This design was run with modified .lib files in place of the original ASAP7 PDK's. Gate delays, capacitances and power were changed (see the excerpt below), so these are not the results of the original ASAP7. The PDK's .lef, .gds and wire RC files are unchanged.

==> config.mk <==
export PLATFORM = asap7
export DESIGN_NAME = mult_div_unit_flat
export DESIGN_NICKNAME = d
export VERILOG_FILES = /design/src/rtl/mult_div_if.sv /design/src/rtl/mult_div_unit.sv /design/src/flat_wrapper.sv
export SDC_FILE = /design/constraint.sdc
export NUM_CORES = 1
export LEC_CHECK = 0
export ABC_CLOCK_PERIOD_IN_PS = 1130
export BC_NLDM_LIB_FILES = /design/modified/asap7sc7p5t_AO_RVT_FF_nldm_211120.lib /design/modified/asap7sc7p5t_INVBUF_RVT_FF_nldm_220122.lib /design/modified/asap7sc7p5t_OA_RVT_FF_nldm_211120.lib /design/modified/asap7sc7p5t_SIMPLE_RVT_FF_nldm_211120.lib /design/modified/asap7sc7p5t_SEQ_RVT_FF_nldm_220123.lib
export BUFFER_PORTS_ARGS = -buffer_cell BUFx2_ASAP7_75t_R
export CORE_MARGIN = 2.5
export CORE_UTILIZATION = 40
export CORNER = BC
export CTS_CLUSTER_DIAMETER = 50
export CTS_CLUSTER_SIZE = 14
export DETAILED_ROUTE_END_ITERATION = 6
export SLEW_MARGIN = 5
export SYNTH_ARGS = -nofsm -noshare
export SYNTH_HDL_FRONTEND = slang
export SYNTH_SLANG_ARGS = --single-unit
==> constraint.sdc <==
# times in ps, capacitances in fF
create_clock -name clk -period 1130 [get_ports clk]
set_input_delay 226 -clock clk [delete_from_list [all_inputs] [get_ports clk]]
set_output_delay 226 -clock clk [all_outputs]
set_load 1 [all_outputs]
==> src/rtl/mult_div_if.sv <==
// Issue/result bundle between decode control and the multiply/divide unit.
// The issuer drives the request and MTHI/MTLO strobes; the unit returns status and HI/LO.
interface mult_div_if #(
  parameter int unsigned XLEN = 32
);
  logic            start;
  logic [1:0]      mdOp;
  logic [XLEN-1:0] opA;
  logic [XLEN-1:0] opB;
  logic            hiWrite;
  logic            loWrite;
  logic [XLEN-1:0] wdata;
  logic            busy;
  logic            done;
  logic [XLEN-1:0] hi;
  logic [XLEN-1:0] lo;

  modport master (
    output start, mdOp, opA, opB, hiWrite, loWrite, wdata,
    input  busy, done, hi, lo
  );

  modport slave (
    input  start, mdOp, opA, opB, hiWrite, loWrite, wdata,
    output busy, done, hi, lo
  );
endinterface

==> src/rtl/mult_div_unit.sv <==
// Iterative MULT/MULTU/DIV/DIVU unit with architectural HI/LO registers.
// Operates on magnitudes for XLEN cycles, then applies the sign fix in one extra cycle.
module mult_div_unit #(
  parameter int unsigned XLEN = 32
) (
  input logic        clk,
  input logic        reset,
  mult_div_if.slave  bus
);

  localparam int unsigned CW = (XLEN > 1) ? $clog2(XLEN) : 1;
  localparam int unsigned AW = 2 * XLEN;

  typedef enum logic [1:0] {
    S_IDLE = 2'd0,
    S_RUN  = 2'd1,
    S_FIX  = 2'd2
  } state_e;

  state_e          state_q, state_d;
  logic [CW-1:0]   cnt_q, cnt_d;
  logic [1:0]      op_q, op_d;
  logic            sign_a_q, sign_a_d;
  logic            sign_b_q, sign_b_d;
  logic            dz_q, dz_d;
  logic [XLEN-1:0] mcand_q, mcand_d;
  logic [AW-1:0]   acc_q, acc_d;
  logic [XLEN-1:0] hi_q, hi_d;
  logic [XLEN-1:0] lo_q, lo_d;
  logic            busy_q, busy_d;
  logic            done_q, done_d;

  logic            is_signed;
  logic [XLEN-1:0] abs_a, abs_b;
  logic [XLEN:0]   mul_sum;
  logic [XLEN:0]   div_shift;
  logic [XLEN:0]   div_diff;
  logic [AW-1:0]   mul_step, div_step;
  logic [AW-1:0]   prod_fix;
  logic [XLEN-1:0] quo, rem;

  // Datapath for one iteration: acc holds {partial/remainder, multiplier/quotient}
  always_comb begin
    is_signed = ~bus.mdOp[0];
    abs_a     = (is_signed && bus.opA[XLEN-1]) ? XLEN'(-bus.opA) : bus.opA;
    abs_b     = (is_signed && bus.opB[XLEN-1]) ? XLEN'(-bus.opB) : bus.opB;

    mul_sum   = {1'b0, acc_q[AW-1:XLEN]} + (acc_q[0] ? {1'b0, mcand_q} : '0);
    mul_step  = {mul_sum, acc_q[XLEN-1:1]};

    div_shift = acc_q[AW-1:XLEN-1];
    div_diff  = div_shift - {1'b0, mcand_q};
    div_step  = div_diff[XLEN] ? {div_shift[XLEN-1:0], acc_q[XLEN-2:0], 1'b0}
                               : {div_diff[XLEN-1:0],  acc_q[XLEN-2:0], 1'b1};

    prod_fix  = (sign_a_q ^ sign_b_q) ? AW'(-acc_q) : acc_q;
    quo       = acc_q[XLEN-1:0];
    rem       = acc_q[AW-1:XLEN];
  end

  // Next-state and register updates
  always_comb begin
    state_d  = state_q;
    cnt_d    = cnt_q;
    op_d     = op_q;
    sign_a_d = sign_a_q;
    sign_b_d = sign_b_q;
    dz_d     = dz_q;
    mcand_d  = mcand_q;
    acc_d    = acc_q;
    hi_d     = hi_q;
    lo_d     = lo_q;
    done_d   = 1'b0;

    unique case (state_q)
      S_IDLE: begin
        if (bus.start) begin
          state_d  = S_RUN;
          cnt_d    = '0;
          op_d     = bus.mdOp;
          sign_a_d = is_signed & bus.opA[XLEN-1];
          sign_b_d = is_signed & bus.opB[XLEN-1];
          dz_d     = (bus.opB == '0);
          if (bus.mdOp[1]) begin
            acc_d   = {{XLEN{1'b0}}, abs_a};
            mcand_d = abs_b;
          end else begin
            acc_d   = {{XLEN{1'b0}}, abs_b};
            mcand_d = abs_a;
          end
        end else begin
          if (bus.hiWrite) hi_d = bus.wdata;
          if (bus.loWrite) lo_d = bus.wdata;
        end
      end
      S_RUN: begin
        acc_d = op_q[1] ? div_step : mul_step;
        if (cnt_q == CW'(XLEN - 1)) begin
          state_d = S_FIX;
          cnt_d   = '0;
        end else begin
          cnt_d = cnt_q + CW'(1);
        end
      end
      S_FIX: begin
        state_d = S_IDLE;
        done_d  = 1'b1;
        if (op_q[1]) begin
          // A zero divisor leaves the dividend magnitude in rem, so the sign fix restores opA
          lo_d = dz_q ? '1 : ((sign_a_q ^ sign_b_q) ? XLEN'(-quo) : quo);
          hi_d = sign_a_q ? XLEN'(-rem) : rem;
        end else begin
          hi_d = prod_fix[AW-1:XLEN];
          lo_d = prod_fix[XLEN-1:0];
        end
      end
      default: state_d = S_IDLE;
    endcase

    busy_d = (state_d != S_IDLE);
  end

  always_ff @(posedge clk) begin
    if (reset) begin
      state_q  <= S_IDLE;
      cnt_q    <= '0;
      op_q     <= '0;
      sign_a_q <= 1'b0;
      sign_b_q <= 1'b0;
      dz_q     <= 1'b0;
      mcand_q  <= '0;
      acc_q    <= '0;
      hi_q     <= '0;
      lo_q     <= '0;
      busy_q   <= 1'b0;
      done_q   <= 1'b0;
    end else begin
      state_q  <= state_d;
      cnt_q    <= cnt_d;
      op_q     <= op_d;
      sign_a_q <= sign_a_d;
      sign_b_q <= sign_b_d;
      dz_q     <= dz_d;
      mcand_q  <= mcand_d;
      acc_q    <= acc_d;
      hi_q     <= hi_d;
      lo_q     <= lo_d;
      busy_q   <= busy_d;
      done_q   <= done_d;
    end
  end

  assign bus.busy = busy_q;
  assign bus.done = done_q;
  assign bus.hi   = hi_q;
  assign bus.lo   = lo_q;

endmodule

==> src/flat_wrapper.sv <==
// flat-port wrapper written by rule: the top's interface ports become plain ports
module mult_div_unit_flat 
#(
  parameter int unsigned XLEN = 32
)
  (clk, reset, bus_start, bus_mdOp, bus_opA, bus_opB, bus_hiWrite, bus_loWrite, bus_wdata, bus_busy, bus_done, bus_hi, bus_lo);
  mult_div_if #(.XLEN(XLEN)) bus_i ();
  input logic clk;
  input logic reset;
  input wire logic [$bits(bus_i.start)-1:0] bus_start;
  input wire logic [$bits(bus_i.mdOp)-1:0] bus_mdOp;
  input wire logic [$bits(bus_i.opA)-1:0] bus_opA;
  input wire logic [$bits(bus_i.opB)-1:0] bus_opB;
  input wire logic [$bits(bus_i.hiWrite)-1:0] bus_hiWrite;
  input wire logic [$bits(bus_i.loWrite)-1:0] bus_loWrite;
  input wire logic [$bits(bus_i.wdata)-1:0] bus_wdata;
  output wire logic [$bits(bus_i.busy)-1:0] bus_busy;
  output wire logic [$bits(bus_i.done)-1:0] bus_done;
  output wire logic [$bits(bus_i.hi)-1:0] bus_hi;
  output wire logic [$bits(bus_i.lo)-1:0] bus_lo;
  assign bus_i.start = bus_start;
  assign bus_i.mdOp = bus_mdOp;
  assign bus_i.opA = bus_opA;
  assign bus_i.opB = bus_opB;
  assign bus_i.hiWrite = bus_hiWrite;
  assign bus_i.loWrite = bus_loWrite;
  assign bus_i.wdata = bus_wdata;
  assign bus_busy = bus_i.busy;
  assign bus_done = bus_i.done;
  assign bus_hi = bus_i.hi;
  assign bus_lo = bus_i.lo;
  mult_div_unit #(.XLEN(XLEN)) u_core (.clk(clk), .reset(reset), .bus(bus_i));
endmodule
==> asap7_excerpts/config.mk <==
# Excerpt of asap7/config.mk
# A value set with ?= is a default, which the design's own settings replace.
export DONT_USE_CELLS          = *x1p*_ASAP7* *xp*_ASAP7*
export DONT_USE_CELLS          += SDF* ICG*
export IO_PLACER_H             ?= M4
export IO_PLACER_V             ?= M5
export MIN_ROUTING_LAYER       ?= M2
export MIN_CLK_ROUTING_LAYER   ?= M4
export MAX_ROUTING_LAYER       ?= M7
==> asap7_excerpts/tech.lef <==
# Excerpt of asap7/lef/asap7_tech_1x_201209.lef
LAYER M2
  TYPE ROUTING ;
  DIRECTION HORIZONTAL ;
  WIDTH 0.018 ;
  PITCH 0.045 0.036 ;
END M2
LAYER M3
  TYPE ROUTING ;
  DIRECTION VERTICAL ;
  PITCH 0.036 ;
  WIDTH 0.018 ;
END M3
LAYER M4
  TYPE ROUTING ;
  DIRECTION HORIZONTAL ;
  PITCH 0.048 ;
  WIDTH 0.024 ;
END M4
LAYER M5
  TYPE ROUTING ;
  DIRECTION VERTICAL ;
  PITCH 0.048 ;
  WIDTH 0.024 ;
END M5
LAYER M6
  TYPE ROUTING ;
  DIRECTION HORIZONTAL ;
  PITCH 0.064 ;
  WIDTH 0.032 ;
END M6
LAYER M7
  TYPE ROUTING ;
  DIRECTION VERTICAL ;
  PITCH 0.064 ;
  WIDTH 0.032 ;
  TYPE ROUTING ;
  DIRECTION VERTICAL ;
END M7
# Excerpt of asap7/lef/asap7sc7p5t_28_R_1x_220121a.lef
SITE asap7sc7p5t
  CLASS CORE ;
  SIZE 0.054 BY 0.270 ;
END asap7sc7p5t
==> asap7_excerpts/setRC.tcl <==
# Excerpt of asap7/setRC.tcl
# Resistance in kohm and capacitance in fF, per um of wire. Final timing uses extracted values instead.
set_layer_rc -layer M2 -resistance 4.62311E-02 -capacitance 1.84542E-01
set_layer_rc -layer M3 -resistance 3.63251E-02 -capacitance 1.53955E-01
set_layer_rc -layer M4 -resistance 2.03083E-02 -capacitance 1.89434E-01
set_layer_rc -layer M5 -resistance 1.93005E-02 -capacitance 1.71593E-01
set_layer_rc -layer M6 -resistance 1.18619E-02 -capacitance 1.76146E-01
set_layer_rc -layer M7 -resistance 1.25311E-02 -capacitance 1.47030E-01
set_wire_rc -signal -resistance 3.23151E-02 -capacitance 1.73323E-01
set_wire_rc -clock -resistance 5.13971E-02 -capacitance 1.44549E-01
==> asap7_excerpts/modified/cells.lib <==
/* modified .lib (not the original values) */
/* An excerpt, not the whole library; the values are the modified ones that the flow read. It holds,
   for a selection of cell families, the type with the most instances after synthesis of run 1. Some
   cells of the worst setup path after synthesis of run 1 are included. Delay tables are given for
   some arcs of that path, cut to the rows and columns near its slews and loads. Where several
   tables fit an arc's edges, the slowest sets its delay; tables that set no delay on this path are
   left out. Further tables are examples, with their first few index points only. Units and nominal
   conditions, the same in each file, are given once. Everything else is left out. */
/* /design/modified/asap7sc7p5t_AO_RVT_FF_nldm_211120.lib (modified) */
library (asap7sc7p5t_AO_RVT_FF_nldm_211120) {
  delay_model : table_lookup;
  capacitive_load_unit (1,ff);
  leakage_power_unit : "1pW";
  time_unit : "1ps";
  voltage_unit : "1V";
  input_threshold_pct_fall : 50;
  input_threshold_pct_rise : 50;
  nom_voltage : 0.77;
  output_threshold_pct_fall : 50;
  output_threshold_pct_rise : 50;
  slew_lower_threshold_pct_fall : 10;
  slew_lower_threshold_pct_rise : 10;
  slew_upper_threshold_pct_fall : 90;
  slew_upper_threshold_pct_rise : 90;
  lu_table_template (delay_template_7x7_x1) {
    variable_1 : input_net_transition;
    variable_2 : total_output_net_capacitance;
  }
  power_lut_template (power_template_7x7_x1) {
    variable_1 : input_transition_time;
    variable_2 : total_output_net_capacitance;
  }
  cell (AO21x1_ASAP7_75t_R) {
    area : 0.08748;
    leakage_power () {
      value : 51.6695;
    }
    pin (Y) {
      direction : output;
      function : "(A1 * A2) + (B)";
      internal_power () {
        related_pin : "B";
        when : "(!A1 * !A2)";
        rise_power (power_template_7x7_x1) {
          index_1 ("5, 10");
          index_2 ("0.72, 1.44, 2.88");
          values ( \
            "0.143247, 0.149986, 0.155831", \
            "0.136369, 0.141915, 0.147964" \
          );
        }
      }
    }
    pin (A1) {
      direction : input;
      capacitance : 0.725409;
    }
    pin (A2) {
      direction : input;
      capacitance : 0.741982;
    }
    pin (B) {
      direction : input;
      capacitance : 0.742322;
    }
  }
  cell (AO221x1_ASAP7_75t_R) {
    area : 0.1458;
    pin (Y) {
      direction : output;
      function : "(A1 * A2) + (B1 * B2) + (C)";
      timing () {
        related_pin : "B1";
        timing_sense : positive_unate;
        timing_type : combinational;
        when : "(A1 * !A2 * B2 * !C)";
        cell_rise (delay_template_7x7_x1) {
          index_1 ("20, 40, 80");
          index_2 ("0.72, 1.44, 2.88");
          values ( \
            "27.4278, 30.7937, 36.572", \
            "32.6771, 36.1079, 42.0352", \
            "39.6868, 43.2848, 49.2801" \
          );
        }
      }
    }
    pin (A1) {
      direction : input;
      capacitance : 0.613546;
    }
    pin (A2) {
      direction : input;
      capacitance : 0.573548;
    }
    pin (B1) {
      direction : input;
      capacitance : 0.667409;
    }
    pin (B2) {
      direction : input;
      capacitance : 0.628976;
    }
    pin (C) {
      direction : input;
      capacitance : 0.625262;
    }
  }
}
/* /design/modified/asap7sc7p5t_INVBUF_RVT_FF_nldm_220122.lib (modified) */
library (asap7sc7p5t_INVBUF_RVT_FF_nldm_211120) {
  lu_table_template (delay_template_7x7_x1) {
    variable_1 : input_net_transition;
    variable_2 : total_output_net_capacitance;
  }
  cell (BUFx2_ASAP7_75t_R) {
    area : 0.0729;
    leakage_power () {
      value : 46.0987;
    }
    pin (Y) {
      direction : output;
      function : "A";
      timing () {
        related_pin : "A";
        timing_sense : positive_unate;
        timing_type : combinational;
        cell_fall (delay_template_7x7_x1) {
          index_1 ("10, 20, 40, 80");
          index_2 ("5.76, 11.52, 23.04, 46.08");
          values ( \
            "15.1425, 20.1393, 29.8403, 49.1183", \
            "17.4012, 22.3675, 32.0632, 51.354", \
            "21.0106, 26.0422, 35.7502, 55.0252", \
            "25.9876, 31.1585, 40.8408, 60.0853" \
          );
        }
      }
    }
    pin (A) {
      direction : input;
      capacitance : 0.779007;
    }
  }
  cell (INVx1_ASAP7_75t_R) {
    area : 0.04374;
    leakage_power () {
      value : 19.8959;
    }
    pin (Y) {
      direction : output;
      function : "!A";
      timing () {
        related_pin : "A";
        timing_sense : negative_unate;
        timing_type : combinational;
        cell_fall (delay_template_7x7_x1) {
          index_1 ("20, 40, 80");
          index_2 ("0.72, 1.44, 2.88");
          values ( \
            "5.72988, 7.82335, 11.0564", \
            "7.20029, 10.0229, 14.3946", \
            "8.9367, 12.7242, 18.4962" \
          );
        }
      }
    }
    pin (A) {
      direction : input;
      capacitance : 0.923017;
    }
  }
}
/* /design/modified/asap7sc7p5t_OA_RVT_FF_nldm_211120.lib (modified) */
library (asap7sc7p5t_OA_RVT_FF_nldm_211120) {
  lu_table_template (delay_template_7x7_x1) {
    variable_1 : input_net_transition;
    variable_2 : total_output_net_capacitance;
  }
  cell (OA211x2_ASAP7_75t_R) {
    area : 0.11664;
    leakage_power () {
      value : 94.4882;
    }
    pin (Y) {
      direction : output;
      function : "(A1 * B * C) + (A2 * B * C)";
    }
    pin (A1) {
      direction : input;
      capacitance : 0.627753;
    }
    pin (A2) {
      direction : input;
      capacitance : 0.661686;
    }
    pin (B) {
      direction : input;
      capacitance : 0.50694;
    }
    pin (C) {
      direction : input;
      capacitance : 0.518823;
    }
  }
  cell (OA31x2_ASAP7_75t_R) {
    area : 0.2187;
    pin (Y) {
      direction : output;
      function : "(A1 * B1) + (A2 * B1) + (A3 * B1)";
      timing () {
        related_pin : "A1";
        timing_sense : positive_unate;
        timing_type : combinational;
        cell_rise (delay_template_7x7_x1) {
          index_1 ("5, 10");
          index_2 ("1.44, 2.88");
          values ( \
            "18.3145, 20.7425", \
            "19.4667, 21.9034" \
          );
        }
      }
    }
    pin (A1) {
      direction : input;
      capacitance : 1.13316;
    }
    pin (A2) {
      direction : input;
      capacitance : 1.13815;
    }
    pin (A3) {
      direction : input;
      capacitance : 1.34408;
    }
    pin (B1) {
      direction : input;
      capacitance : 0.64515;
    }
  }
}
/* /design/modified/asap7sc7p5t_SIMPLE_RVT_FF_nldm_211120.lib (modified) */
library (asap7sc7p5t_SIMPLE_RVT_FF_nldm_250407) {
  lu_table_template (delay_template_7x7) {
    variable_1 : input_net_transition;
    variable_2 : total_output_net_capacitance;
  }
  power_lut_template (power_template_7x7) {
    variable_1 : input_transition_time;
    variable_2 : total_output_net_capacitance;
  }
  cell (AND2x2_ASAP7_75t_R) {
    area : 0.08748;
    cell_leakage_power : 61.231;
    leakage_power () {
      value : 61.231;
    }
    pin (Y) {
      direction : output;
      function : "(A * B)";
      timing () {
        related_pin : "B";
        timing_sense : positive_unate;
        timing_type : combinational;
        cell_rise (delay_template_7x7) {
          index_1 ("5, 10, 20");
          index_2 ("1.44, 2.88");
          values ( \
            "17.0265, 19.9649", \
            "18.7287, 21.6542", \
            "21.8486, 24.7726" \
          );
        }
      }
    }
    pin (A) {
      direction : input;
      capacitance : 0.537251;
    }
    pin (B) {
      direction : input;
      capacitance : 0.54816;
    }
  }
  cell (FAx1_ASAP7_75t_R) {
    area : 0.20412;
    pin (CON) {
      direction : output;
      function : "(!A * !B) + (!A * !CI) + (!B * !CI)";
      timing () {
        related_pin : "CI";
        timing_sense : negative_unate;
        timing_type : combinational;
        when : "(!A * B)";
        cell_rise (delay_template_7x7) {
          index_1 ("5, 10");
          index_2 ("0.72, 1.44, 2.88");
          values ( \
            "18.191, 23.432, 33.6531", \
            "20.1153, 25.3901, 35.6847" \
          );
        }
      }
    }
    pin (SN) {
      direction : output;
      function : "(A * B * !CI) + (A * !B * CI) + (!A * B * CI) + (!A * !B * !CI)";
    }
    pin (A) {
      direction : input;
      capacitance : 2.3702;
    }
    pin (B) {
      direction : input;
      capacitance : 2.6007;
    }
    pin (CI) {
      direction : input;
      capacitance : 1.9155;
    }
  }
  cell (MAJx2_ASAP7_75t_R) {
    area : 0.13122;
    cell_leakage_power : 66.1915;
    leakage_power () {
      value : 66.1915;
    }
    pin (Y) {
      direction : output;
      function : "(A * B) + (A * C) + (B * C)";
    }
    pin (A) {
      direction : input;
      capacitance : 0.765703;
    }
    pin (B) {
      direction : input;
      capacitance : 1.45081;
    }
    pin (C) {
      direction : input;
      capacitance : 1.24939;
    }
  }
  cell (NAND2x1_ASAP7_75t_R) {
    area : 0.08748;
    cell_leakage_power : 35.7812;
    leakage_power () {
      value : 35.7812;
    }
    pin (Y) {
      direction : output;
      function : "(!A) + (!B)";
      timing () {
        related_pin : "A";
        timing_sense : negative_unate;
        timing_type : combinational;
        cell_rise (delay_template_7x7) {
          index_1 ("5, 10");
          index_2 ("0.72, 1.44, 2.88");
          values ( \
            "10.5467, 13.2698, 18.563", \
            "12.7758, 15.5152, 20.8444" \
          );
        }
      }
    }
    pin (A) {
      direction : input;
      capacitance : 1.07898;
    }
    pin (B) {
      direction : input;
      capacitance : 1.08055;
    }
  }
  cell (NOR2x1_ASAP7_75t_R) {
    area : 0.08748;
    cell_leakage_power : 23.8539;
    leakage_power () {
      value : 23.8539;
    }
    pin (Y) {
      direction : output;
      function : "(!A * !B)";
      timing () {
        related_pin : "A";
        timing_sense : negative_unate;
        timing_type : combinational;
        cell_rise (delay_template_7x7) {
          index_1 ("5, 10");
          index_2 ("0.72, 1.44, 2.88");
          values ( \
            "9.06105, 11.5838, 16.518", \
            "10.6886, 13.2919, 18.2507" \
          );
        }
      }
    }
    pin (A) {
      direction : input;
      capacitance : 1.39448;
    }
    pin (B) {
      direction : input;
      capacitance : 1.41336;
    }
  }
  cell (OR2x2_ASAP7_75t_R) {
    area : 0.08748;
    pin (Y) {
      direction : output;
      function : "(A) + (B)";
      timing () {
        related_pin : "B";
        timing_sense : positive_unate;
        timing_type : combinational;
        cell_fall (delay_template_7x7) {
          index_1 ("10, 20, 40");
          index_2 ("1.44, 2.88");
          values ( \
            "13.1096, 14.9238", \
            "15.3512, 17.1553", \
            "18.7633, 20.6331" \
          );
        }
      }
    }
    pin (A) {
      direction : input;
      capacitance : 0.57986;
    }
    pin (B) {
      direction : input;
      capacitance : 0.577762;
    }
  }
  cell (OR3x1_ASAP7_75t_R) {
    area : 0.08748;
    cell_leakage_power : 52.4208;
    leakage_power () {
      value : 52.4208;
    }
    pin (Y) {
      direction : output;
      function : "(A) + (B) + (C)";
    }
    pin (A) {
      direction : input;
      capacitance : 0.660232;
    }
    pin (B) {
      direction : input;
      capacitance : 0.619319;
    }
    pin (C) {
      direction : input;
      capacitance : 0.652731;
    }
  }
  cell (XNOR2x2_ASAP7_75t_R) {
    area : 0.16038;
    cell_leakage_power : 87.9881;
    leakage_power () {
      value : 87.9881;
    }
    pin (Y) {
      direction : output;
      function : "(A * B) + (!A * !B)";
      internal_power () {
        related_pin : "B";
        rise_power (power_template_7x7) {
          index_1 ("5, 10");
          index_2 ("1.44, 2.88");
          values ( \
            "1.89626, 1.92619", \
            "1.87815, 1.90628" \
          );
        }
      }
    }
    pin (A) {
      direction : input;
      capacitance : 1.11471;
    }
    pin (B) {
      direction : input;
      capacitance : 1.04477;
    }
  }
  cell (XOR2x2_ASAP7_75t_R) {
    area : 0.16038;
    pin (Y) {
      direction : output;
      function : "(A * !B) + (!A * B)";
      timing () {
        related_pin : "B";
        timing_sense : non_unate;
        timing_type : combinational;
        cell_rise (delay_template_7x7) {
          index_1 ("10, 20");
          index_2 ("1.44, 2.88, 5.76");
          values ( \
            "18.2823, 20.1728, 23.3906", \
            "20.4137, 22.3025, 25.5219" \
          );
        }
      }
    }
    pin (A) {
      direction : input;
      capacitance : 1.0257;
    }
    pin (B) {
      direction : input;
      capacitance : 1.11419;
    }
  }
}
/* /design/modified/asap7sc7p5t_SEQ_RVT_FF_nldm_220123.lib (modified) */
library (asap7sc7p5t_SEQ_RVT_FF_nldm_220123) {
  lu_table_template (delay_template_7x7) {
    variable_1 : input_net_transition;
    variable_2 : total_output_net_capacitance;
  }
  power_lut_template (passive_power_template_7x1) {
    variable_1 : input_transition_time;
  }
  cell (DFFHQNx1_ASAP7_75t_R) {
    area : 0.2916;
    leakage_power () {
      value : 153.712;
    }
    pin (QN) {
      direction : output;
      function : "IQN";
      timing () {
        related_pin : "CLK";
        timing_sense : non_unate;
        timing_type : rising_edge;
        cell_fall (delay_template_7x7) {
          index_1 ("5, 10, 20");
          index_2 ("2.88, 5.76");
          values ( \
            "55.6978, 67.5702", \
            "57.7473, 69.6184", \
            "61.3786, 73.2535" \
          );
        }
      }
    }
    pin (CLK) {
      direction : input;
      capacitance : 0.699493;
      internal_power () {
        when : "(!D * !QN)";
        fall_power (passive_power_template_7x1) {
          index_1 ("5, 10, 20");
          values ( \
            "0.751836, 0.745767, 0.740366" \
          );
        }
      }
    }
    pin (D) {
      direction : input;
      capacitance : 0.832609;
    }
    ff (IQN,IQNN) {
      clocked_on : "CLK";
      next_state : "!D";
    }
  }
}
The following results are with the modified .lib, not the original.
[Use of the excerpt's cells after synthesis of run 1]
Cells by type
  AO21x1: number 251, area of all instances 21.957 µm²
  XNOR2x2: number 207, area of all instances 33.199 µm²
  BUFx2: number 180, area of all instances 13.122 µm²
  DFFHQNx1: number 173, area of all instances 50.447 µm²
  INVx1: number 167, area of all instances 7.305 µm²
  AND2x2: number 158, area of all instances 13.822 µm²
  NAND2x1: number 139, area of all instances 12.160 µm²
  OA211x2: number 130, area of all instances 15.163 µm²
  OR3x1: number 100, area of all instances 8.748 µm²
  NOR2x1: number 95, area of all instances 8.311 µm²
  OR2x2: number 52, area of all instances 4.549 µm²
  XOR2x2: number 35, area of all instances 5.613 µm²
  MAJx2: number 35, area of all instances 4.593 µm²
  AO221x1: number 34, area of all instances 4.957 µm²
  OA31x2: number 2, area of all instances 0.437 µm²
  FAx1: number 2, area of all instances 0.408 µm²
  types not in the excerpt (35): number 598, area of all instances 70.815 µm²
  all cells: number 2358, area of all instances 275.606 µm²

[Worst setup path after synthesis of run 1, arc by arc]
No wires, ideal clock.
Launch
  kind: flip-flop to flip-flop
  launch clock arrival: 0.0 ps
Arc by arc
  DFFHQNx1: timing arc CLK->QN, edges rise->fall, input slew 0.0 ps, fanout 4, load 3.83 fF, arc delay 57.6 ps
  BUFx2: timing arc A->Y, edges fall->fall, input slew 39.1 ps, fanout 10, load 8.93 fF, arc delay 23.6 ps
  BUFx2: timing arc A->Y, edges fall->fall, input slew 18.4 ps, fanout 10, load 9.13 fF, arc delay 20.0 ps
  BUFx2: timing arc A->Y, edges fall->fall, input slew 18.4 ps, fanout 10, load 7.12 fF, arc delay 18.2 ps
  BUFx2: timing arc A->Y, edges fall->fall, input slew 14.9 ps, fanout 10, load 7.39 fF, arc delay 17.7 ps
  BUFx2: timing arc A->Y, edges fall->fall, input slew 15.3 ps, fanout 10, load 9.08 fF, arc delay 19.2 ps
  BUFx2: timing arc A->Y, edges fall->fall, input slew 18.2 ps, fanout 10, load 11.98 fF, arc delay 22.4 ps
  BUFx2: timing arc A->Y, edges fall->fall, input slew 23.3 ps, fanout 10, load 7.37 fF, arc delay 19.4 ps
  OR2x2: timing arc B->Y, edges fall->fall, input slew 15.4 ps, fanout 1, load 1.92 fF, arc delay 14.9 ps
  FAx1: timing arc CI->CON, edges fall->rise, input slew 7.5 ps, fanout 2, load 1.97 fF, arc delay 28.2 ps
  INVx1: timing arc A->Y, edges rise->fall, input slew 55.0 ps, fanout 4, load 2.70 fF, arc delay 15.3 ps
  AO21x1: timing arc A2->Y, edges fall->fall, input slew 19.3 ps, fanout 1, load 0.63 fF, arc delay 22.1 ps
  AO221x1: timing arc C->Y, edges fall->fall, input slew 9.1 ps, fanout 2, load 2.40 fF, arc delay 35.5 ps
  AO31x2: timing arc A2->Y, edges fall->fall, input slew 21.9 ps, fanout 5, load 3.74 fF, arc delay 27.2 ps
  AO221x1: timing arc A1->Y, edges fall->fall, input slew 16.1 ps, fanout 2, load 1.64 fF, arc delay 33.3 ps
  AOI221x1: timing arc B2->Y, edges fall->rise, input slew 17.3 ps, fanout 5, load 3.99 fF, arc delay 33.0 ps
  AO221x1: timing arc B1->Y, edges rise->rise, input slew 54.6 ps, fanout 1, load 1.11 fF, arc delay 37.1 ps
  XOR2x2: timing arc B->Y, edges rise->rise, input slew 16.4 ps, fanout 1, load 0.55 fF, arc delay 18.5 ps
  AND2x2: timing arc B->Y, edges rise->rise, input slew 4.7 ps, fanout 1, load 1.11 fF, arc delay 16.2 ps
  OA31x2: timing arc A1->Y, edges rise->rise, input slew 9.0 ps, fanout 1, load 0.83 fF, arc delay 18.2 ps
End of the path
  arrival time: 497.6 ps
  data required time: 1109.8 ps
  setup slack: 612.2 ps

The following results are with the modified .lib, not the original.
==> qor.yml, run 1 <==
critical_path:
  path_cells: "INVx1 > AO22x2 > AO32x1 > AO222x2 > AO221x1 > NOR3x1 > NOR2x2 > AND2x2 > AO211x2 > AO32x2"
  path_buf_inv: 1
  rrSetupSlack_ps: 570
  crit_arrival_ps: 605
  critical-path-top-delay-family: "compound AO/OA/AOI/OAI gates"
  setup.worst_path.class: "reg -> reg"
  startpoint_type: "flip-flop"
  crit_path_top_delay_cell: "DFFHQNx1"
  crit_fanout: 20
  cp-end-kind: "flip-flop"
  crit_path_max_incr_delay_ps: 126
  cp.depth: 10
  crit_required_ps: 1175
  reg2regPathDepth: 10
logic_synthesis:
  synth-seq-cells: 173
  synthTopCellsByCount: "AO21x1, XNOR2x2, BUFx2, DFFHQNx1, INVx1"
  synth.top_cells.by_area: "DFFHQNx1, XNOR2x2, AO21x1"
  async_reset_ff_share_pct: 0
  synth_top_cell_by_area: "DFFHQNx1"
  synthDistinctLibCells: 51
  syn-instance-count: 2358
  yosys_most_used_dff: "DFFHQNx1"
  synth_fp_nets: 2463
  ys.warnings.count: 1
  synth.cell_area_um2: 276
  yosysMostFrequentCell: "AO21x1"
  synth_top_area_share_pct: 18.3
  avgSynthCellArea_um2: 0.117
  ys_seq_area_share_pct: 18.3
sta:
  setup_ws_ps: 570
  fin_skew_ps: 10.9
  tightest_slew_ps: 248
  hold-worst-slack_ps: 52.5
  fmax_mhz: 1780
  layout_min_cycle_time_ps: 560
  finalMaxSlewViolations: 0
  rsz0062_at_grt: "false"
  final-setup-viol-count: 0
  max_slew_margin_pct: 22.4
  report.final.hold_viol_count: 0
  fin_setup_tns_ps: 0
  final.period_utilization_pct: 49.6
cts:
  cts_root_buf: "BUFx8"
  cts_made_buffers: 17
  htreeDepth: 4
  cts_resized: 0
  hold_buffers: 0
  clock_latency_ps: 56
  cts_tree: "built"
  postCtsSetupRepairBufs: 0
  clock_path_buffers: 2
  numClockSinks: 173
  clk_pin_slew_ps: 11
placed_design:
  dpl-instance-area_um2: 282
  place_congestion: 0.603
  port_buffers: 168
  pre_cts_slack_ps: 582
  place_inst: 2585
  hpwl_um: 6610
die:
  fp.dieH_um: 31.2
  initial_utilization_pct: 40.6
  ios: 169
  dieArea_um2: 977
  die_x_um: 31.2
  rows: 96
  core_um2: 679
routing:
  drtIter0Drc: 674
  dr.pass1.iters: 4
  route.m4.wl_um: 948
  ant_nets: 0
  drc: 0
  vias_per_cell: 8.93
  routed_wl_um: 8660
  wl_m3_um: 4030
  vias: 23375
  routedWlPerCell_um: 3.31
  m2_length_um: 3340
final_layout:
  nFillCells: 3503
  final_net_count: 2468
  postLayoutCoreUtil_pct: 42.9
  design_area_um2: 291
  diodes: 0
  drive_gt1_share_pct: 43.4
  syn_to_final_growth_pct: 5.63
  instances_no_fill: 2617
pwr:
  power-per-cell-area_nw_per_um2: 3980
  ir_worst_vdd_uv: 2190
  leakagePower_nw: 140
  finalPower_mw: 1.16
global_route:
  grt_max_degree: 62
  grt_pass1_vias: 20037
  grt_first_pass_wirelength_um: 12300
  grt_overflow: 0
  grt_use_total_pct: 10.2
run_status:
  outcome: "finished clean"
min_path:
  hp-class: "reg -> reg"
  whs_path_depth: 2
run:
  maxCapViolCount: 0
sequential cells by signal, indices dropped and copies added (netlist names):
signal / cells
u_core.acc_q: 64
u_core.bus.hi: 32
u_core.bus.lo: 32
u_core.mcand_q: 32
u_core.cnt_q: 5
u_core.state_q: 2
u_core.bus.busy: 1
u_core.bus.done: 1
u_core.dz_q: 1
u_core.op_q: 1
u_core.sign_a_q: 1
u_core.sign_b_q: 1
power by group:
group          switching (mW)  internal, mW
sequential             0.0433         0.262
clock                   0.178         0.156
combinational           0.213         0.305
total                   0.434         0.724
per-layer routing:
layer | global-route usage, % | vias up
M1 | - | 8433
M2 | 23.7 | 13058
M3 | 19.9 | 1678
M4 | 2.89 | 198
M5 | 3.19 | 6
M6 | 0 | 2
M7 | 0 | -
worst paths after layout:
kind                    start           endpoint
min reg2reg   u_core.cnt_q[4]  u_core.state_q[1]
min           u_core.cnt_q[4]  u_core.state_q[1]
max          u_core.acc_q[47]   u_core.acc_q[57]
max reg2reg  u_core.acc_q[47]   u_core.acc_q[57]
worst min-delay path: stages, from the launching register on:
cell,delay [ps]
DFFHQNx1,53
OR4x1,11
INVx1,4
final cells by class:
type | instances | area, µm² | area share [%]
Clock inverter | 15 | 4.30 | 1.48
Tap cell | 241 | 7.03 | 2.41
Inverter | 172 | 7.63 | 2.62
Timing Repair Buffer | 180 | 13.3 | 4.57
Multi-Input combinational cell | 1819 | 203 | 69.8
Sequential cell | 173 | 50.5 | 17.3
Clock buffer | 17 | 5.31 | 1.82
logic make-up (layout without fill, tap and decap cells):
| group | Yosys count | after routing | synth area share, % |
|---|---|---|---|
| adders and majority gates | 37 | 37 | 1.81 |
| xor gates and xnor gates | 245 | 245 | 14.3 |
| AOI/OAI and AO/OA | 802 | 802 | 33.2 |
| DFF | 173 | 173 | 18.3 |
| and+or+nand+nor | 735 | 735 | 24.3 |
| buffers and inverters | 366 | 384 | 8.05 |
cell usage in the layout (no fill, tap or decap), types with 95 or more instances in the layout:
cell	n
AO21x1	251
NAND2x1	138
BUFx2	168
INVx1	167
NOR2x1	95
OR3x1	100
DFFHQNx1	171
XNOR2x2	207
OA211x2	130
OA21x2	122
AND2x2	158
Power figures use the tool's default switching activity.
==> inputs of run 2 (changes only) <==
--- a/config.mk
+++ b/config.mk
@@ -5,7 +5,8 @@
 export SDC_FILE = /design/constraint.sdc
 export NUM_CORES = 1
 export LEC_CHECK = 0
-export ABC_CLOCK_PERIOD_IN_PS = 1130
+export ABC_AREA = 1
+export ABC_CLOCK_PERIOD_IN_PS = 470
 export BC_NLDM_LIB_FILES = /design/modified/asap7sc7p5t_AO_RVT_FF_nldm_211120.lib /design/modified/asap7sc7p5t_INVBUF_RVT_FF_nldm_220122.lib /design/modified/asap7sc7p5t_OA_RVT_FF_nldm_211120.lib /design/modified/asap7sc7p5t_SIMPLE_RVT_FF_nldm_211120.lib /design/modified/asap7sc7p5t_SEQ_RVT_FF_nldm_220123.lib
 export BUFFER_PORTS_ARGS = -buffer_cell BUFx2_ASAP7_75t_R
 export CORE_MARGIN = 2.5
==> constraint.sdc (replaced) <==
# times in ps, capacitances in fF
create_clock -name clk -period 470 [get_ports clk]
set_input_delay 94 -clock clk [delete_from_list [all_inputs] [get_ports clk]]
set_output_delay 94 -clock clk [all_outputs]
set_load 1 [all_outputs]
The following results are with the modified .lib, not the original.
==> run 2 against run 1 <==
Net effect:
- power up 130%
- worst setup slack worse by 520 ps
- clock power up 120%
- global-route usage down 0.37 points
- largest power group unchanged
- register-to-register slack worse by 520 ps
- worst hold slack worse by 6.9 ps
- non-clock buffer count up 20
- synthesized cell count up 22%
- cell area up 11%
- final cell count up 23%
- count of clock-buffer cells in the layout up 5
- combinational power up 130%
==> qor.yml, run 2 <==
sta:
  fin_setup_tns_ps: 0
  layout_min_cycle_time_ps: 417
  fin_skew_ps: 18.0
  report.final.hold_viol_count: 0
  final.period_utilization_pct: 88.6
  max_slew_margin_pct: 23.6
  rsz0062_at_grt: "false"
  finalMaxSlewViolations: 0
  fmax_mhz: 2400
  final-setup-viol-count: 0
  hold-worst-slack_ps: 45.7
  tightest_slew_ps: 244
critical_path:
  crit_arrival_ps: 444
  reg2regPathDepth: 18
  startpoint_type: "flip-flop"
  crit_path_max_incr_delay_ps: 70
  crit_path_top_delay_cell: "DFFHQNx1"
  crit_required_ps: 497
  rr_startpoint: "u_core.acc_q[31]"
  setup.worst_path.class: "reg -> reg"
  path_buf_inv: 6
  crit_fanout: 23
  critical-path-top-delay-family: "buffers and inverters"
  cp-end-kind: "flip-flop"
  rrSetupSlack_ps: 53
  r2r-end: "u_core.acc_q[57]"
  path_cells: "INVx1 > NOR2x1 > FAx1 > INVx1 > NOR2x1 > OAI21x1 > OAI21x1 > INVx1 > OAI21x1 > INVx1 > OAI21x1 > XOR2x2 > BUFx3 > NAND2x1 > INVx1 > OAI21x1 > NAND2x1 > AOI21x1"
logic_synthesis:
  synth.cell_area_um2: 301
  synth.top_cells.by_area: "OAI21x1, DFFHQNx1, XOR2x2"
  async_reset_ff_share_pct: 0
  synth_fp_nets: 2977
  ys.warnings.count: 1
  synthDistinctLibCells: 38
  synthXorXnorAreaFrac_pct: 12.9
  yosysMostFrequentCell: "INVx1"
  synth_top_area_share_pct: 17.0
  avgSynthCellArea_um2: 0.105
  synthTopCellsByCount: "INVx1, OAI21x1, NAND2x1, AO21x1, XOR2x2"
  yosys.area_share.simple_pct: 24.7
  synth_compound_area_share_pct: 33.1
  ys_seq_area_share_pct: 16.8
  syn-instance-count: 2872
  synthAdderAreaFrac_pct: 0.136
  synth_top_cell_by_area: "OAI21x1"
  synth-seq-cells: 173
  synth_comb_area_leader: "compound AO/OA/AOI/OAI gates"
  yosys_most_used_dff: "DFFHQNx1"
final_layout:
  largest_reg_flops: 64
  final_cell_mix: "INVx1, OAI21x1, NAND2x1"
  top_register: "u_core.acc_q"
  nFillCells: 3976
  final_common_cell: "INVx1"
  syn_to_final_growth_pct: 6.99
  drive_gt1_share_pct: 27.6
  final_net_count: 3065
  postLayoutCoreUtil_pct: 43.5
  register_area_um2: 50.5
  multi_input_area_um2: 213
  diodes: 0
routing:
  wl_m3_um: 4040
  routed_wl_um: 8790
  routedWlPerCell_um: 2.73
  ant_nets: 0
  vias_per_cell: 7.63
  drtIter0Drc: 430
  drc: 0
  m2_length_um: 3510
  dr.pass1.iters: 4
  vias: 24584
  route.m4.wl_um: 959
die:
  rows: 100
  die_x_um: 32.4
  ios: 169
  core_um2: 739
  dieArea_um2: 1050
  initial_utilization_pct: 40.7
  fp.dieH_um: 32.4
pwr:
  ir_worst_vdd_uv: 4700
  leakagePower_nw: 155
  finalPower_mw: 2.62
  power-per-cell-area_nw_per_um2: 8140
placed_design:
  hpwl_um: 7270
  place_congestion: 0.608
  port_buffers: 168
cts:
  numClockSinks: 173
  clock_path_buffers: 2
  cts_root_buf: "BUFx8"
  clock_latency_ps: 60
  clk_pin_slew_ps: 10
  hold_buffers: 0
  htreeDepth: 4
  cts_resized: 0
  cts_tree: "built"
  postCtsSetupRepairBufs: 0
  cts_made_buffers: 17
min_path:
  hold_path.startpoint: "bus_wdata[14]"
  whs_path_depth: 3
  holdPathEnd: "u_core.bus.lo[14]"
  hp-class: "in -> reg"
global_route:
  grt_use_total_pct: 9.84
  grt_pass1_vias: 21788
  grt_first_pass_wirelength_um: 12800
  grt_overflow: 0
  grt_max_degree: 89
run_status:
  outcome: "finished clean"
run:
  maxCapViolCount: 0
## run 2: changes by cell type after synthesis, moves of 62 or more
cell	before	now
INVx1	167	585
OA21x2	122	60
AND2x2	158	95
OA211x2	130	12
NAND2x1	139	304
XOR2x2	35	187
OAI21x1	40	439
XNOR2x2	207	52
OR2x2	52	132
## run 2: per-stage QoR
| step | setup WS (ps) | instance area, µm² | instances |
|---|---|---|---|
| 2_1_floorplan | 121 | 301 | 2872 |
| 6_report | 53.4 | 322 | 3224 |
| 3_5_place_dp | 70.4 | 314 | 3192 |
| 3_3_place_gp | 74.2 | 314 | 3192 |
| 4_1_cts | 63.6 | 322 | 3224 |
| 5_1_grt | 37.0 | 322 | 3224 |
## run 2: layout make-up
class / instances / area share [%]
Inverter: 611 / 8.47
Multi-Input combinational cell: 1957 / 66.2
Sequential cell: 173 / 15.7
Tap cell: 251 / 2.27
Clock inverter: 10 / 0.666
Timing Repair Buffer: 200 / 4.79
Clock buffer: 22 / 1.88
## run 2: worst max-delay path by stage
stage                startpoint          endpoint  slack, ps  depth (start not counted)
3_5_place_dp   u_core.acc_q[31]  u_core.acc_q[58]         70                         18
2_1_floorplan  u_core.acc_q[31]  u_core.acc_q[52]        121                         17
6_report       u_core.acc_q[31]  u_core.acc_q[57]         53                         18
3_3_place_gp   u_core.acc_q[31]  u_core.acc_q[58]         74                         18
5_1_grt        u_core.acc_q[31]  u_core.acc_q[57]         37                         18
4_1_cts        u_core.acc_q[31]  u_core.acc_q[57]         64                         18
## run 2: per-layer routing
layer  GRT usage [%]  up-vias  part of all wire, %
M2              23.7    13412                   40
M1                 -     9447                    -
M3              18.8     1546                   46
M4              3.23      179                   11
M5              2.09        0                  3.2
M7                 0        -                    0
M6                 0        0                    0
## run 2: cells by family (layout without fill, tap and decap cells)
group / Yosys count / in the layout
xor gates and xnor gates: 241 / 241
buffers and inverters: 742 / 843
AOI/OAI and AO/OA: 907 / 907
and+or+nand+nor: 807 / 807
DFF: 173 / 173
adders and majority gates: 2 / 2
## run 2: where the power goes
part | switching, mW | total (mW) | internal, mW
Clock | 0.355 | 0.737 | 0.382
Sequential | 0.0578 | 0.683 | 0.625
Combinational | 0.599 | 1.20 | 0.599
Total | 1.01 | 2.62 | 1.61
## run 2: worst register-to-register path, delay by kind of cell (launching register included)
family / cells / stage delay [ps]
flip-flops: 1 / 70
AO/OA/AOI/OAI: 6 / 76
buffers and inverters: 6 / 102
XOR/XNOR: 1 / 39
AND/OR/NAND/NOR: 4 / 74
adder cells (fa/ha/maj): 1 / 32
==> inputs of run 3 (changes only) <==
--- a/config.mk
+++ b/config.mk
@@ -12,7 +12,7 @@
 export CORE_MARGIN = 2.5
 export CORE_UTILIZATION = 40
 export CORNER = BC
-export CTS_CLUSTER_DIAMETER = 50
+export CTS_CLUSTER_DIAMETER = 20
 export CTS_CLUSTER_SIZE = 14
 export DETAILED_ROUTE_END_ITERATION = 6
 export SLEW_MARGIN = 5
==> constraint.sdc (replaced) <==
# times in ps, capacitances in fF
create_clock -name clk -period 470 [get_ports clk]
set_input_delay 141 -clock clk [delete_from_list [all_inputs] [get_ports clk]]
set_output_delay 141 -clock clk [all_outputs]
set_load 1 [all_outputs]
The following results are with the modified .lib, not the original.
==> run 3 against run 2 <==
Net effect:
- power decreased by 0.24%
- fmax increased by 0.14%
- worst hold slack improved by 8.9 ps
- sequential share of layout area about the same
- wire length increased by 0.49%
- sequential power about the same
- final cell count increased by 0.16%
- critical path depth unchanged
- clock power decreased by 0.9%
- sequential cell count unchanged
- die area unchanged
- worst setup slack improved by 0.60 ps
- critical endpoint is now u_core.acc_q[51]
==> qor.yml, run 3 (synthesis gave the netlist of run 2 again) <==
critical_path:
  crit_path_max_incr_delay_ps: 71
  rrSetupSlack_ps: 54
  crit_arrival_ps: 445
  crit_required_ps: 499
  crit_fanout: 20
  setup.worst_path.class: "reg -> reg"
  path_cells: "INVx1 > NOR2x1 > FAx1 > INVx1 > NOR2x1 > OAI21x1 > OAI21x1 > INVx1 > OAI21x1 > INVx1 > OAI21x1 > XOR2x2 > BUFx3 > OR2x2 > INVx1 > OAI21x1 > NAND2x1 > AOI21x1"
  cp-end-kind: "flip-flop"
  crit_path_top_delay_cell: "DFFHQNx1"
  startpoint_type: "flip-flop"
final_layout:
  diodes: 0
  instances_no_fill: 3229
  multi_input_area_um2: 213
  register_area_um2: 50.5
  final_common_cell: "INVx1"
  nFillCells: 3906
  final_net_count: 3070
  final_cell_mix: "INVx1, OAI21x1, NAND2x1"
  syn_to_final_growth_pct: 7.13
  top_register: "u_core.acc_q"
  drive_gt1_share_pct: 27.8
  largest_reg_flops: 64
  design_area_um2: 322
die:
  dieArea_um2: 1050
  core_um2: 739
  die_x_um: 32.4
  rows: 100
  fp.dieH_um: 32.4
  ios: 169
  initial_utilization_pct: 40.7
cts:
  hold_buffers: 0
  clock_path_buffers: 2
  numClockSinks: 173
  postCtsSetupRepairBufs: 0
  htreeDepth: 4
  cts_resized: 0
  cts_made_buffers: 17
  cts_root_buf: "BUFx8"
  cts_tree: "built"
  clk_pin_slew_ps: 11
  clock_latency_ps: 56
pwr:
  switching_share_pct: 39.4
  power-per-cell-area_nw_per_um2: 8110
  p_int_mw: 1.58
  combPwrFrac_pct: 46.0
  leakagePower_nw: 155
  p_sw_mw: 1.03
  seq_power_share_pct: 26.1
  clkPwrFrac_pct: 28.0
  ir_worst_vdd_uv: 4780
routing:
  ant_nets: 0
  dr.pass1.iters: 5
  drtIter0Drc: 345
  routed_wl_um: 8840
  vias_per_cell: 7.67
  vias: 24763
  drc: 0
  routedWlPerCell_um: 2.74
sta:
  finalMaxSlewViolations: 0
  report.final.hold_viol_count: 0
  fin_setup_tns_ps: 0
  rsz0062_at_grt: "false"
  max_slew_margin_pct: 21.7
  setup_ws_ps: 54.0
  layout_min_cycle_time_ps: 416
  tightest_slew_ps: 250
  fin_skew_ps: 10.2
  fmax_mhz: 2400
  final.period_utilization_pct: 88.5
  final-setup-viol-count: 0
global_route:
  grt_pass1_vias: 21862
  grt_first_pass_wirelength_um: 12900
  grt_use_total_pct: 9.85
  grt_max_degree: 89
  grt_overflow: 0
placed_design:
  pre_cts_slack_ps: 69.5
  port_buffers: 168
  dpl-instance-area_um2: 314
  place_inst: 3197
  hpwl_um: 7270
  place_congestion: 0.608
run_status:
  outcome: "finished clean"
run:
  maxCapViolCount: 0
min_path:
  hp-class: "reg -> reg"
-- run 3: critical path: cells and delay by family, from the launching register on --
family | cells | cell delay [ps]
AO/OA/AOI/OAI | 6 | 77
flip-flops | 1 | 71
adder cells (fa/ha/maj) | 1 | 32
buffers and inverters | 6 | 95
XOR/XNOR | 1 | 42
AND/OR/NAND/NOR | 4 | 68
-- run 3: cell type report --
cell class	instances	area share, %
clock buffer	19	1.71
clock inverter	13	0.828
inverter	611	8.45
multi-input combinational	1957	66.2
sequential	173	15.7
tap	251	2.27
timing repair buffer	205	4.91
-- run 3: final timing paths --
check                                       from                end  cells after the start
worst max register to register  u_core.acc_q[31]   u_core.acc_q[51]                     18
worst min register to register   u_core.cnt_q[4]  u_core.state_q[1]                      2
worst min-delay path             u_core.cnt_q[4]  u_core.state_q[1]                      2
worst max-delay path            u_core.acc_q[31]   u_core.acc_q[51]                     18
-- run 3: per-layer routing --
metal	vias to the layer above	global-route usage, %	wire (µm)
M1	9455	-	-
M2	13581	23.7	3550
M3	1553	18.9	4080
M4	172	3.40	954
M5	2	1.81	252
M6	0	0	0
M7	-	0	0
-- run 3: power groups by stage --
stage | clock, mW | sequential (mW) | combinational, mW
6_report | 0.730 | 0.681 | 1.20
5_1_grt | 0.752 | 0.682 | 1.24
4_1_cts | 0.735 | 0.681 | 1.19
3_5_place_dp | 0 | 0.696 | 1.19
3_3_place_gp | 0 | 0.695 | 1.18
2_1_floorplan | 0 | 0.681 | 1.05
-- run 3: stage by stage --
stage,hold slack [ps],utilization (%),power (mW)
finish,54.6,43.6,2.61
global route,55.6,43.6,2.67
CTS,54.3,43.6,2.61
detailed placement,54.0,42.5,1.89
global placement,53.4,42.5,1.88
floorplan,52.3,-,1.74
